--- src/rtl/bist_march_gen.sv ---
// bist_march_gen: March C- sequencer for the SRAM BIST datapath.
//
// Sequence (D0 = BG_PATTERN, D1 = ~BG_PATTERN):
//   M0 up(w D0)  M1 up(r D0, w D1)  M2 up(r D1, w D0)
//   M3 down(r D0, w D1)  M4 down(r D1, w D0)  M5 up(r D0)
// The sequencer issues one SRAM op per cycle with no bubbles. Each read is followed one cycle
// later by exp_valid/exp_data. The comparator's cmp_eq is sampled in that cycle.
//
// Ports:
//   clk, rst          rising-edge clock, synchronous active-high reset
//   start             begin a test (honoured only when idle or done)
//   mem_addr/we/re    SRAM address and strobes (read data returns next cycle)
//   mem_wdata         SRAM write data
//   exp_data/valid    expected read data for the comparator, and its valid flag
//   cmp_eq            comparator equality result
//   busy, done        test in progress / test finished (done held until restart or reset)
//   fail, fail_addr   sticky mismatch flag and address of the first mismatching read
//   fail_count        mismatch count, saturating at 255
//
// Optional feature: define BIST_STOP_ON_FAIL_EN to abort the test at the first mismatch.

module bist_march_gen #(
    parameter int unsigned              ADDR_WIDTH = 4,
    parameter int unsigned              DATA_WIDTH = 8,
    parameter logic [DATA_WIDTH-1:0]    BG_PATTERN = 8'h00
) (
    input  logic                  clk,
    input  logic                  rst,
    input  logic                  start,
    output logic [ADDR_WIDTH-1:0] mem_addr,
    output logic                  mem_we,
    output logic                  mem_re,
    output logic [DATA_WIDTH-1:0] mem_wdata,
    output logic [DATA_WIDTH-1:0] exp_data,
    output logic                  exp_valid,
    input  logic                  cmp_eq,
    output logic                  busy,
    output logic                  done,
    output logic                  fail,
    output logic [ADDR_WIDTH-1:0] fail_addr,
    output logic [7:0]            fail_count
);

    localparam logic [DATA_WIDTH-1:0] D0       = BG_PATTERN;
    localparam logic [DATA_WIDTH-1:0] D1       = ~BG_PATTERN;
    localparam logic [ADDR_WIDTH-1:0] ADDR_MAX = '1;

`ifdef BIST_STOP_ON_FAIL_EN
    localparam bit StopOnFail = 1'b1;
`else
    localparam bit StopOnFail = 1'b0;
`endif

    typedef enum logic [1:0] {StIdle, StRun, StDrain, StDone} state_e;

    state_e                  state_q;
    logic [2:0]              elem_q;      // current march element, 0..5
    logic [ADDR_WIDTH-1:0]   exp_addr_q;  // address of the read now being compared

    logic [2:0]              nxt_elem;
    logic [ADDR_WIDTH-1:0]   nxt_addr;
    logic                    nxt_we;
    logic                    addr_done;
    logic                    elem_end;
    logic                    last_op;
    logic                    mismatch;

    function automatic logic [DATA_WIDTH-1:0] wr_data(input logic [2:0] e);
        return (e == 3'd1 || e == 3'd3) ? D1 : D0;
    endfunction

    function automatic logic [DATA_WIDTH-1:0] rd_data(input logic [2:0] e);
        return (e == 3'd2 || e == 3'd4) ? D1 : D0;
    endfunction

    function automatic logic is_down(input logic [2:0] e);
        return (e == 3'd3 || e == 3'd4);
    endfunction

    assign mismatch = exp_valid && !cmp_eq;

    // Next op: a write (or M5's lone read) finishes the current address.
    always_comb begin
        addr_done = mem_we || (elem_q == 3'd5);
        elem_end  = is_down(elem_q) ? (mem_addr == '0) : (mem_addr == ADDR_MAX);
        last_op   = addr_done && elem_end && (elem_q == 3'd5);
        nxt_elem  = elem_q;
        nxt_addr  = mem_addr;
        nxt_we    = 1'b1;
        if (!addr_done) begin
            nxt_we = 1'b1;
        end else if (!elem_end) begin
            nxt_addr = is_down(elem_q) ? mem_addr - 1'b1 : mem_addr + 1'b1;
            nxt_we   = (elem_q == 3'd0);
        end else begin
            // Elements M1..M5 all open with a read.
            nxt_elem = elem_q + 3'd1;
            nxt_addr = is_down(nxt_elem) ? ADDR_MAX : '0;
            nxt_we   = 1'b0;
        end
    end

    always_ff @(posedge clk) begin
        if (rst) begin
            state_q    <= StIdle;
            elem_q     <= '0;
            exp_addr_q <= '0;
            mem_addr   <= '0;
            mem_we     <= 1'b0;
            mem_re     <= 1'b0;
            mem_wdata  <= '0;
            exp_data   <= '0;
            exp_valid  <= 1'b0;
            busy       <= 1'b0;
            done       <= 1'b0;
            fail       <= 1'b0;
            fail_addr  <= '0;
            fail_count <= '0;
        end else begin
            exp_valid <= 1'b0;
            exp_data  <= '0;

            if (mismatch) begin
                fail <= 1'b1;
                if (!fail) fail_addr <= exp_addr_q;
                if (fail_count != 8'hFF) fail_count <= fail_count + 8'd1;
            end

            case (state_q)
                StIdle, StDone: begin
                    if (start) begin
                        state_q    <= StRun;
                        busy       <= 1'b1;
                        done       <= 1'b0;
                        fail       <= 1'b0;
                        fail_addr  <= '0;
                        fail_count <= '0;
                        elem_q     <= '0;
                        mem_addr   <= '0;
                        mem_we     <= 1'b1;
                        mem_re     <= 1'b0;
                        mem_wdata  <= D0;
                    end
                end
                StRun: begin
                    if (StopOnFail && mismatch) begin
                        state_q   <= StDone;
                        busy      <= 1'b0;
                        done      <= 1'b1;
                        mem_addr  <= '0;
                        mem_we    <= 1'b0;
                        mem_re    <= 1'b0;
                        mem_wdata <= '0;
                    end else begin
                        if (mem_re) begin
                            exp_valid  <= 1'b1;
                            exp_data   <= rd_data(elem_q);
                            exp_addr_q <= mem_addr;
                        end
                        if (last_op) begin
                            state_q   <= StDrain;
                            mem_addr  <= '0;
                            mem_we    <= 1'b0;
                            mem_re    <= 1'b0;
                            mem_wdata <= '0;
                        end else begin
                            elem_q    <= nxt_elem;
                            mem_addr  <= nxt_addr;
                            mem_we    <= nxt_we;
                            mem_re    <= !nxt_we;
                            mem_wdata <= nxt_we ? wr_data(nxt_elem) : '0;
                        end
                    end
                end
                StDrain: begin
                    state_q <= StDone;
                    busy    <= 1'b0;
                    done    <= 1'b1;
                end
                default: state_q <= StIdle;
            endcase
        end
    end

endmodule

--- config.mk ---
export PLATFORM = asap7
export DESIGN_NAME = bist_march_gen
export DESIGN_NICKNAME = d
export VERILOG_FILES = /design/src/rtl/bist_march_gen.sv
export SDC_FILE = /design/constraint.sdc
export NUM_CORES = 1
export LEC_CHECK = 0
export BUFFER_PORTS_ARGS = -buffer_cell BUFx2_ASAP7_75t_R
export CORE_AREA = 1 1 10.8 11
export CORNER = BC
export CTS_CLUSTER_DIAMETER = 30
export DETAILED_ROUTE_END_ITERATION = 8
export DIE_AREA = 0 0 11.8 12
export PLACE_DENSITY = 0.51
export RECOVER_POWER = 50
export SETUP_SLACK_MARGIN = 5.0
export SLEW_MARGIN = 20
export SYNTH_ARGS = -nofsm -noshare
export SYNTH_HDL_FRONTEND = slang
export SYNTH_SLANG_ARGS = --single-unit
--- constraint.sdc ---
# times in ps, capacitances in fF
create_clock -name clk -period 230 [get_ports clk]
set_input_delay 46 -clock clk [delete_from_list [all_inputs] [get_ports clk]]
set_output_delay 46 -clock clk [all_outputs]
set_load 2 [all_outputs]
==> qor.yml, run 1 <==
detailed_routing:
  postRouteAntennaNets: 0
  detailedRoute.firstIterationViolations: 50
  drt-total-wl_um: 511
  detailroute.via_count: 1917
  wl_per_cell_um: 1.54
  number_of_detailed_route_iterations_in_the_first_pass: 2
  drc_errors: 0
  routed_via_density: 5.77
floorplan:
  fp-row-count: 36
  top_level_ports: 42
  dieWidth_um: 11.8
  die_area_sq_um: 142
  floorplan.die.height_um: 12
  initial_cell_density_of_the_core_pct: 29.3
  fp.coreArea_sq_um: 95.0
finish:
  syn2layout_area_growth_pct: 14.8
  post_layout_nonfiller_instances: 332
  layout_common_cells: "BUFx2_ASAP7_75t_R, DFFHQNx1_ASAP7_75t_R, INVx1_ASAP7_75t_R, NAND2x1_ASAP7_75t_R, OA211x2_ASAP7_75t_R"
  final_core_util_pct: 33.6
  nFillCells: 494
  most_common_cell_after_layout_fill_and_taps_aside: "BUFx2_ASAP7_75t_R"
  layout-drive-gt1-share_pct: 41.9
  num_antenna_cells: 0
  design.final.nets: 264
  finish.instance_area_sq_um: 31.9
clocking:
  total_clock_sinks: 33
  cts.repair_timing.setup_buffer_count: 0
  ctsLongestPathBuffers: 2
  cts_resized: 0
  cts_htree_levels: 2
  clk-insertion-delay-late_ps: 38
  clkSlewWorstSetupHoldPaths_ps: 24
  hold_buffers: 0
  clock-root-buffer: "BUFx2_ASAP7_75t_R"
  tritoncts: "done"
  numCtsBuffers: 5
timing:
  timing.max_slew.rel_slack_pct: 78.2
  period_minus_slack_ps: 208
  timing_max_transition_violations_final: 0
  fin_skew_ps: 2.45
  final.period_utilization_pct: 90.6
  max_freq_ghz: 4.80
  report.final.setup_viol: 0
  worst_slack_ps: 21.7
  final-hold-violation-count: 0
  rsz0062_at_grt: "false"
  finalSetupTns_ps: 0
  max_slew.worst_pin.slew_ps: 69.8
setup_path:
  criticalPathCategory: "reg -> reg"
  crit_required_ps: 261
  critical_path.startpoint_type: "flip-flop"
  critical_path.endpoint_type: "flip-flop"
  cp_cell_sequence: "INVx2, OR3x2, NAND2x2, FAx1, XNOR2x2, AND4x1, AO21x1, AO211x2, AOI21x1"
  crit_fanout: 5
  cpMaxStageDelayCell: "DFFHQNx1_ASAP7_75t_R"
  cpPeakStageDelay_ps: 49
  crit_arrival_ps: 239
  rrSetupSlack_ps: 22
run:
  max_cap_viol_count: 0
power:
  total_switching_power_mw: 0.102
  switching_share_pct: 26.6
  powerDensity_nw_per_um2: 12000
  vdd_drop_max_mv: 2.31
  leakage_nw: 21.2
  seqPwrFrac_pct: 57.8
  pwr-share-clk_pct: 32.9
  power_report.internal_total_mw: 0.280
  power.share.combinational_pct: 9.3
synth:
  synth-seq-cells: 33
  number_of_synthesis_warnings: 1
  synthesis.area_per_instance_sq_um: 0.122
  mappedNetlistNets: 233
  ys_types: 37
  syn-instance-count: 228
  asyncSetResetFlopFracSynth_pct: 0
  synth_flop_cell: "DFFHQNx1_ASAP7_75t_R"
  cell_area_after_synthesis_sq_um: 27.8
  yosysSeqAreaShare_pct: 34.6
place:
  buffer_ports.inserted: 41
  placement.cell_area_sq_um: 31.3
  dp_hpwl_um: 403
  gpl.final_weighted_congestion: 0.497
  placedCellCount: 324
  post-place-ws_ps: 18.9
global_route:
  grtUsageTotal_pct: 4.33
  grt_pass1_vias: 1781
  grt.overflow.total: 0
  grt_start_max_net_pins: 15
  grt_pass1_wl_um: 807
hold_path:
  min_path_type: "in -> reg"
outcome:
  outcome: "complete, no violations"
[final timing paths]
check             startpoint           to  cells past startpoint
setup / recovery   elem_q[0]  mem_addr[2]                      9
hold reg to reg         done         done                      1
hold / removal           rst   state_q[1]                      2
setup reg to reg   elem_q[0]  mem_addr[2]                      9
[layout make-up]
cell class | instances | area (sq um) | area share [%]
clock buffers | 7 | 0.554 | 1.74
clock inverters | 1 | 0.0729 | 0.228
inverters | 38 | 1.91 | 5.98
multi-input cells | 132 | 14.0 | 43.8
flip-flops and latches | 33 | 9.62 | 30.2
well taps | 72 | 2.10 | 6.58
repair buffers | 49 | 3.67 | 11.5
[sequential cells by signal, summed over array words and instances, names as in the netlist]
| signal | count |
|---|---|
| mem_we | 1 |
| state_q | 2 |
| mem_addr | 4 |
| elem_q | 3 |
| exp_data | 1 |
| mem_wdata | 1 |
| fail_count | 8 |
| fail_addr | 4 |
| mem_re | 1 |
| exp_valid | 1 |
| done | 1 |
| exp_addr_q | 4 |
| fail | 1 |
| busy | 1 |
[power groups by stage]
stage | registers (mW) | logic, mW | clock network, mW
detailed placement | 0.230 | 0.0358 | 0
global route | 0.221 | 0.0371 | 0.135
finish | 0.221 | 0.0355 | 0.126
CTS | 0.221 | 0.0359 | 0.129
global placement | 0.230 | 0.0359 | 0
floorplan | 0.228 | 0.0311 | 0
[layer usage]
layer	routed length [um]	up-vias	global-route usage, %	share of wire [%]
M1	-	810	-	-
M2	225	998	10.4	44
M3	225	83	7.68	44
M4	37	26	1.74	7.2
M5	22	0	1.57	4.3
M6	0	0	0	0
M7	0	-	0	0
[synth_stat cells (3+ instances only)]
library cell / instances / share of area, %
OR4x1_ASAP7_75t_R: 4 / 1.5
OAI22x1_ASAP7_75t_R: 3 / 1.6
AND4x1_ASAP7_75t_R: 4 / 1.5
OA31x2_ASAP7_75t_R: 3 / 2.4
NAND2x1_ASAP7_75t_R: 16 / 5.0
AO21x1_ASAP7_75t_R: 15 / 4.7
AND5x1_ASAP7_75t_R: 4 / 1.7
DFFHQNx1_ASAP7_75t_R: 33 / 35
AND3x1_ASAP7_75t_R: 9 / 2.8
NOR2x1_ASAP7_75t_R: 10 / 3.1
OAI21x1_ASAP7_75t_R: 3 / 1.3
BUFx6f_ASAP7_75t_R: 6 / 3.1
OR3x1_ASAP7_75t_R: 9 / 2.8
BUFx2_ASAP7_75t_R: 17 / 4.5
OR2x2_ASAP7_75t_R: 4 / 1.3
INVx3_ASAP7_75t_R: 3 / 0.79
OA21x2_ASAP7_75t_R: 4 / 1.5
AOI21x1_ASAP7_75t_R: 3 / 1.3
AND2x2_ASAP7_75t_R: 9 / 2.8
INVx1_ASAP7_75t_R: 32 / 5.0
OA211x2_ASAP7_75t_R: 16 / 6.7
[metrics by stage]
| step | hold slack, ps | power (mW) |
|---|---|---|
| floorplan | 35.2 | 0.259 |
| detailed placement | 36.6 | 0.265 |
| finish | 19.2 | 0.382 |
| global placement | 36.5 | 0.266 |
| CTS | 18.3 | 0.386 |
| global route | 18.2 | 0.393 |
[cells by family after synthesis]
kind of cell / synth area share, %
AND/OR/NAND/NOR: 26.6
XOR/XNOR: 1.78
AO/OA/AOI/OAI: 20.7
adder cells (fa/ha/maj): 1.21
flip-flops: 34.6
buffers and inverters: 15.1
[critical path: cells and delay by family (launching register included)]
kind                       cells  cell delay (ps)
xor gates and xnor gates       1               23
AOI/OAI and AO/OA              3               41
buffers and inverters          1               13
adders and majority gates      1               16
and+or+nand+nor                3               58
DFF                            1               49
No activity file was read; power rests on OpenSTA's default activity.
==> inputs of run 2 (changes only) <==
- CORE_AREA: 1 1 10.8 11 -> 1 1 9 13.1
- DIE_AREA: 0 0 11.8 12 -> 0 0 10 14.1
- PLACE_DENSITY: 0.51 -> 0.52
==> qor.yml, run 2 (synthesis results as in run 1) <==
outcome:
  outcome: "complete, no violations"
finish:
  design.final.nets: 264  # unchanged
  syn2layout_area_growth_pct: 17.7
  num_antenna_cells: 0  # unchanged
  layout_common_cells: "BUFx2_ASAP7_75t_R, DFFHQNx1_ASAP7_75t_R, INVx1_ASAP7_75t_R, NAND2x1_ASAP7_75t_R, OA211x2_ASAP7_75t_R"
  largest_register_by_flop_count: "fail_count"
  largest_reg_flops: 8  # unchanged
  layout-drive-gt1-share_pct: 41.9  # unchanged
  final_core_util_pct: 34.7  # +1.1 points
  most_common_cell_after_layout_fill_and_taps_aside: "BUFx2_ASAP7_75t_R"
global_route:
  grt.overflow.total: 0  # unchanged
  grt_start_max_net_pins: 15  # unchanged
  grt_pass1_wl_um: 820  # +1.6%
  grtUsageTotal_pct: 4.65  # +0.32 points
  grt_pass1_vias: 1831  # +2.8%
timing:
  finalSetupTns_ps: 0  # unchanged
  final-hold-violation-count: 0  # unchanged
  final.period_utilization_pct: 94.0  # +3.4 points
  max_slew.worst_pin.slew_ps: 61.8  # -7.97 ps
  period_minus_slack_ps: 216  # +7.77 ps
  rsz0062_at_grt: "false"
  timing.max_slew.rel_slack_pct: 80.7  # +2.5 points
  report.final.setup_viol: 0  # unchanged
  fin_skew_ps: 2.28  # -0.165 ps
  max_freq_ghz: 4.63  # -3.6%
  timing_max_transition_violations_final: 0  # unchanged
detailed_routing:
  number_of_detailed_route_iterations_in_the_first_pass: 2  # unchanged
  drc_errors: 0  # unchanged
  wl_per_cell_um: 1.52  # -1.4%
  postRouteAntennaNets: 0  # unchanged
  drt-total-wl_um: 528  # +3.3%
  detailroute.via_count: 1949  # +1.7%
  detailedRoute.firstIterationViolations: 39  # -22%
  routed_via_density: 5.60  # -3.0%
place:
  buffer_ports.inserted: 41  # unchanged
  gpl.final_weighted_congestion: 0.492  # -1.0%
  dp_hpwl_um: 433  # +7.5%
setup_path:
  crit_arrival_ps: 250  # +11 ps
  regToRegStartpoint: "elem_q[1]"
  crit_fanout: 6  # +1
  cpPeakStageDelay_ps: 50  # about the same
  cp.buffers_inverters: 1  # unchanged
  reg2regPathDepth: 9  # unchanged
  cp_cell_sequence: "INVx3, OR3x2, NAND2x2, FAx1, XNOR2x2, AND4x1, AO21x1, AO211x2, AOI21x1"
  criticalPathCategory: "reg -> reg"
  crit_required_ps: 264  # +3 ps
  timing.critical_path.max_delay_family: "simple AND/OR/NAND/NOR gates"
  critical_path.reg2reg.endpoint: "mem_addr[2]"
  critical_path.endpoint_type: "flip-flop"
  cpMaxStageDelayCell: "DFFHQNx1_ASAP7_75t_R"
  critical_path.startpoint_type: "flip-flop"
  rrSetupSlack_ps: 14  # -8 ps
clocking:
  clock-root-buffer: "BUFx4_ASAP7_75t_R"
  total_clock_sinks: 33  # unchanged
  cts_htree_levels: 2  # unchanged
  clkSlewWorstSetupHoldPaths_ps: 16  # -8 ps
  ctsLongestPathBuffers: 2  # unchanged
  tritoncts: "done"
  cts.repair_timing.setup_buffer_count: 0  # unchanged
  numCtsBuffers: 5  # unchanged
  cts_resized: 0  # unchanged
  clk-insertion-delay-late_ps: 41  # +4 ps
  hold_buffers: 0  # unchanged
power:
  power.share.combinational_pct: 8.2  # -1.1 points
  pwr-share-clk_pct: 41.0  # +8.1 points
  switching_share_pct: 23.1  # -3.5 points
  total_switching_power_mw: 0.101  # -0.81%
  power_report.internal_total_mw: 0.336  # +20%
  leakage_nw: 21.6  # +2.1%
  vdd_drop_max_mv: 2.38  # +2.8%
  powerDensity_nw_per_um2: 13300  # +11%
  seqPwrFrac_pct: 50.8  # -7.0 points
  post-layout-total-power_mw: 0.437  # +14%
floorplan:
  dieWidth_um: 10  # -15%
  fp-row-count: 44  # +22%
  die_area_sq_um: 141  # -0.42%
  top_level_ports: 42  # unchanged
  initial_cell_density_of_the_core_pct: 29.5  # +0.22 points
  fp.coreArea_sq_um: 94.3  # -0.74%
  floorplan.die.height_um: 14.1  # +17%
run:
  max_cap_viol_count: 0  # unchanged
hold_path:
  timing.hold.worst_path_depth: 2  # unchanged
  min_path_type: "in -> reg"
  worstHoldStart: "rst"
  sink_of_the_worst_hold_path: "mem_addr[2]"
==> run 2: cell type report <==
type,instances,area (sq um)
multi-input cells,132,14.0
fillers,493,61.6
well taps,88,2.57
repair buffers,49,3.67
flip-flops and latches,33,9.62
clock buffers,8,0.977
inverters,38,1.91
==> run 2: power groups by stage <==
stage / registers (mW) / clock network (mW) / logic (mW)
floorplan: 0.228 / 0 / 0.0311
CTS: 0.222 / 0.184 / 0.0362
global route: 0.222 / 0.187 / 0.0374
finish: 0.222 / 0.179 / 0.0357
detailed placement: 0.230 / 0 / 0.0362
global placement: 0.230 / 0 / 0.0363
==> run 2: how the worst max path moves through the flow <==
stage,cells after the start,startpoint,endpoint,slack [ps]
after detailed placement,9,elem_q[1],mem_addr[2],10
final,9,elem_q[1],mem_addr[2],14
after CTS,9,elem_q[1],mem_addr[2],15
after floorplan,10,elem_q[2],mem_addr[2],16
after global routing,9,elem_q[1],mem_addr[2],9
after global placement,9,elem_q[1],mem_addr[2],13
==> run 2: layer usage <==
layer  track usage [%]  vias to the layer above  wire (um)
M3                10.5                       88        287
M6                   0                        0          0
M1                   -                      810          -
M2                7.74                     1026        176
M7                   0                        -          0
M5                2.63                        0         27
M4                1.57                       25         36
==> run 2: through the flow <==
step / hold WS (ps) / area (sq um) / setup slack (ps) / instances
after floorplan: 35.2 / 27.8 / 15.6 / 228
after global placement: 36.6 / 31.8 / 13.0 / 340
after detailed placement: 37.1 / 31.8 / 9.92 / 340
after CTS: 15.4 / 32.7 / 15.0 / 348
after global routing: 15.0 / 32.7 / 8.97 / 348
final: 16.0 / 32.7 / 13.9 / 348
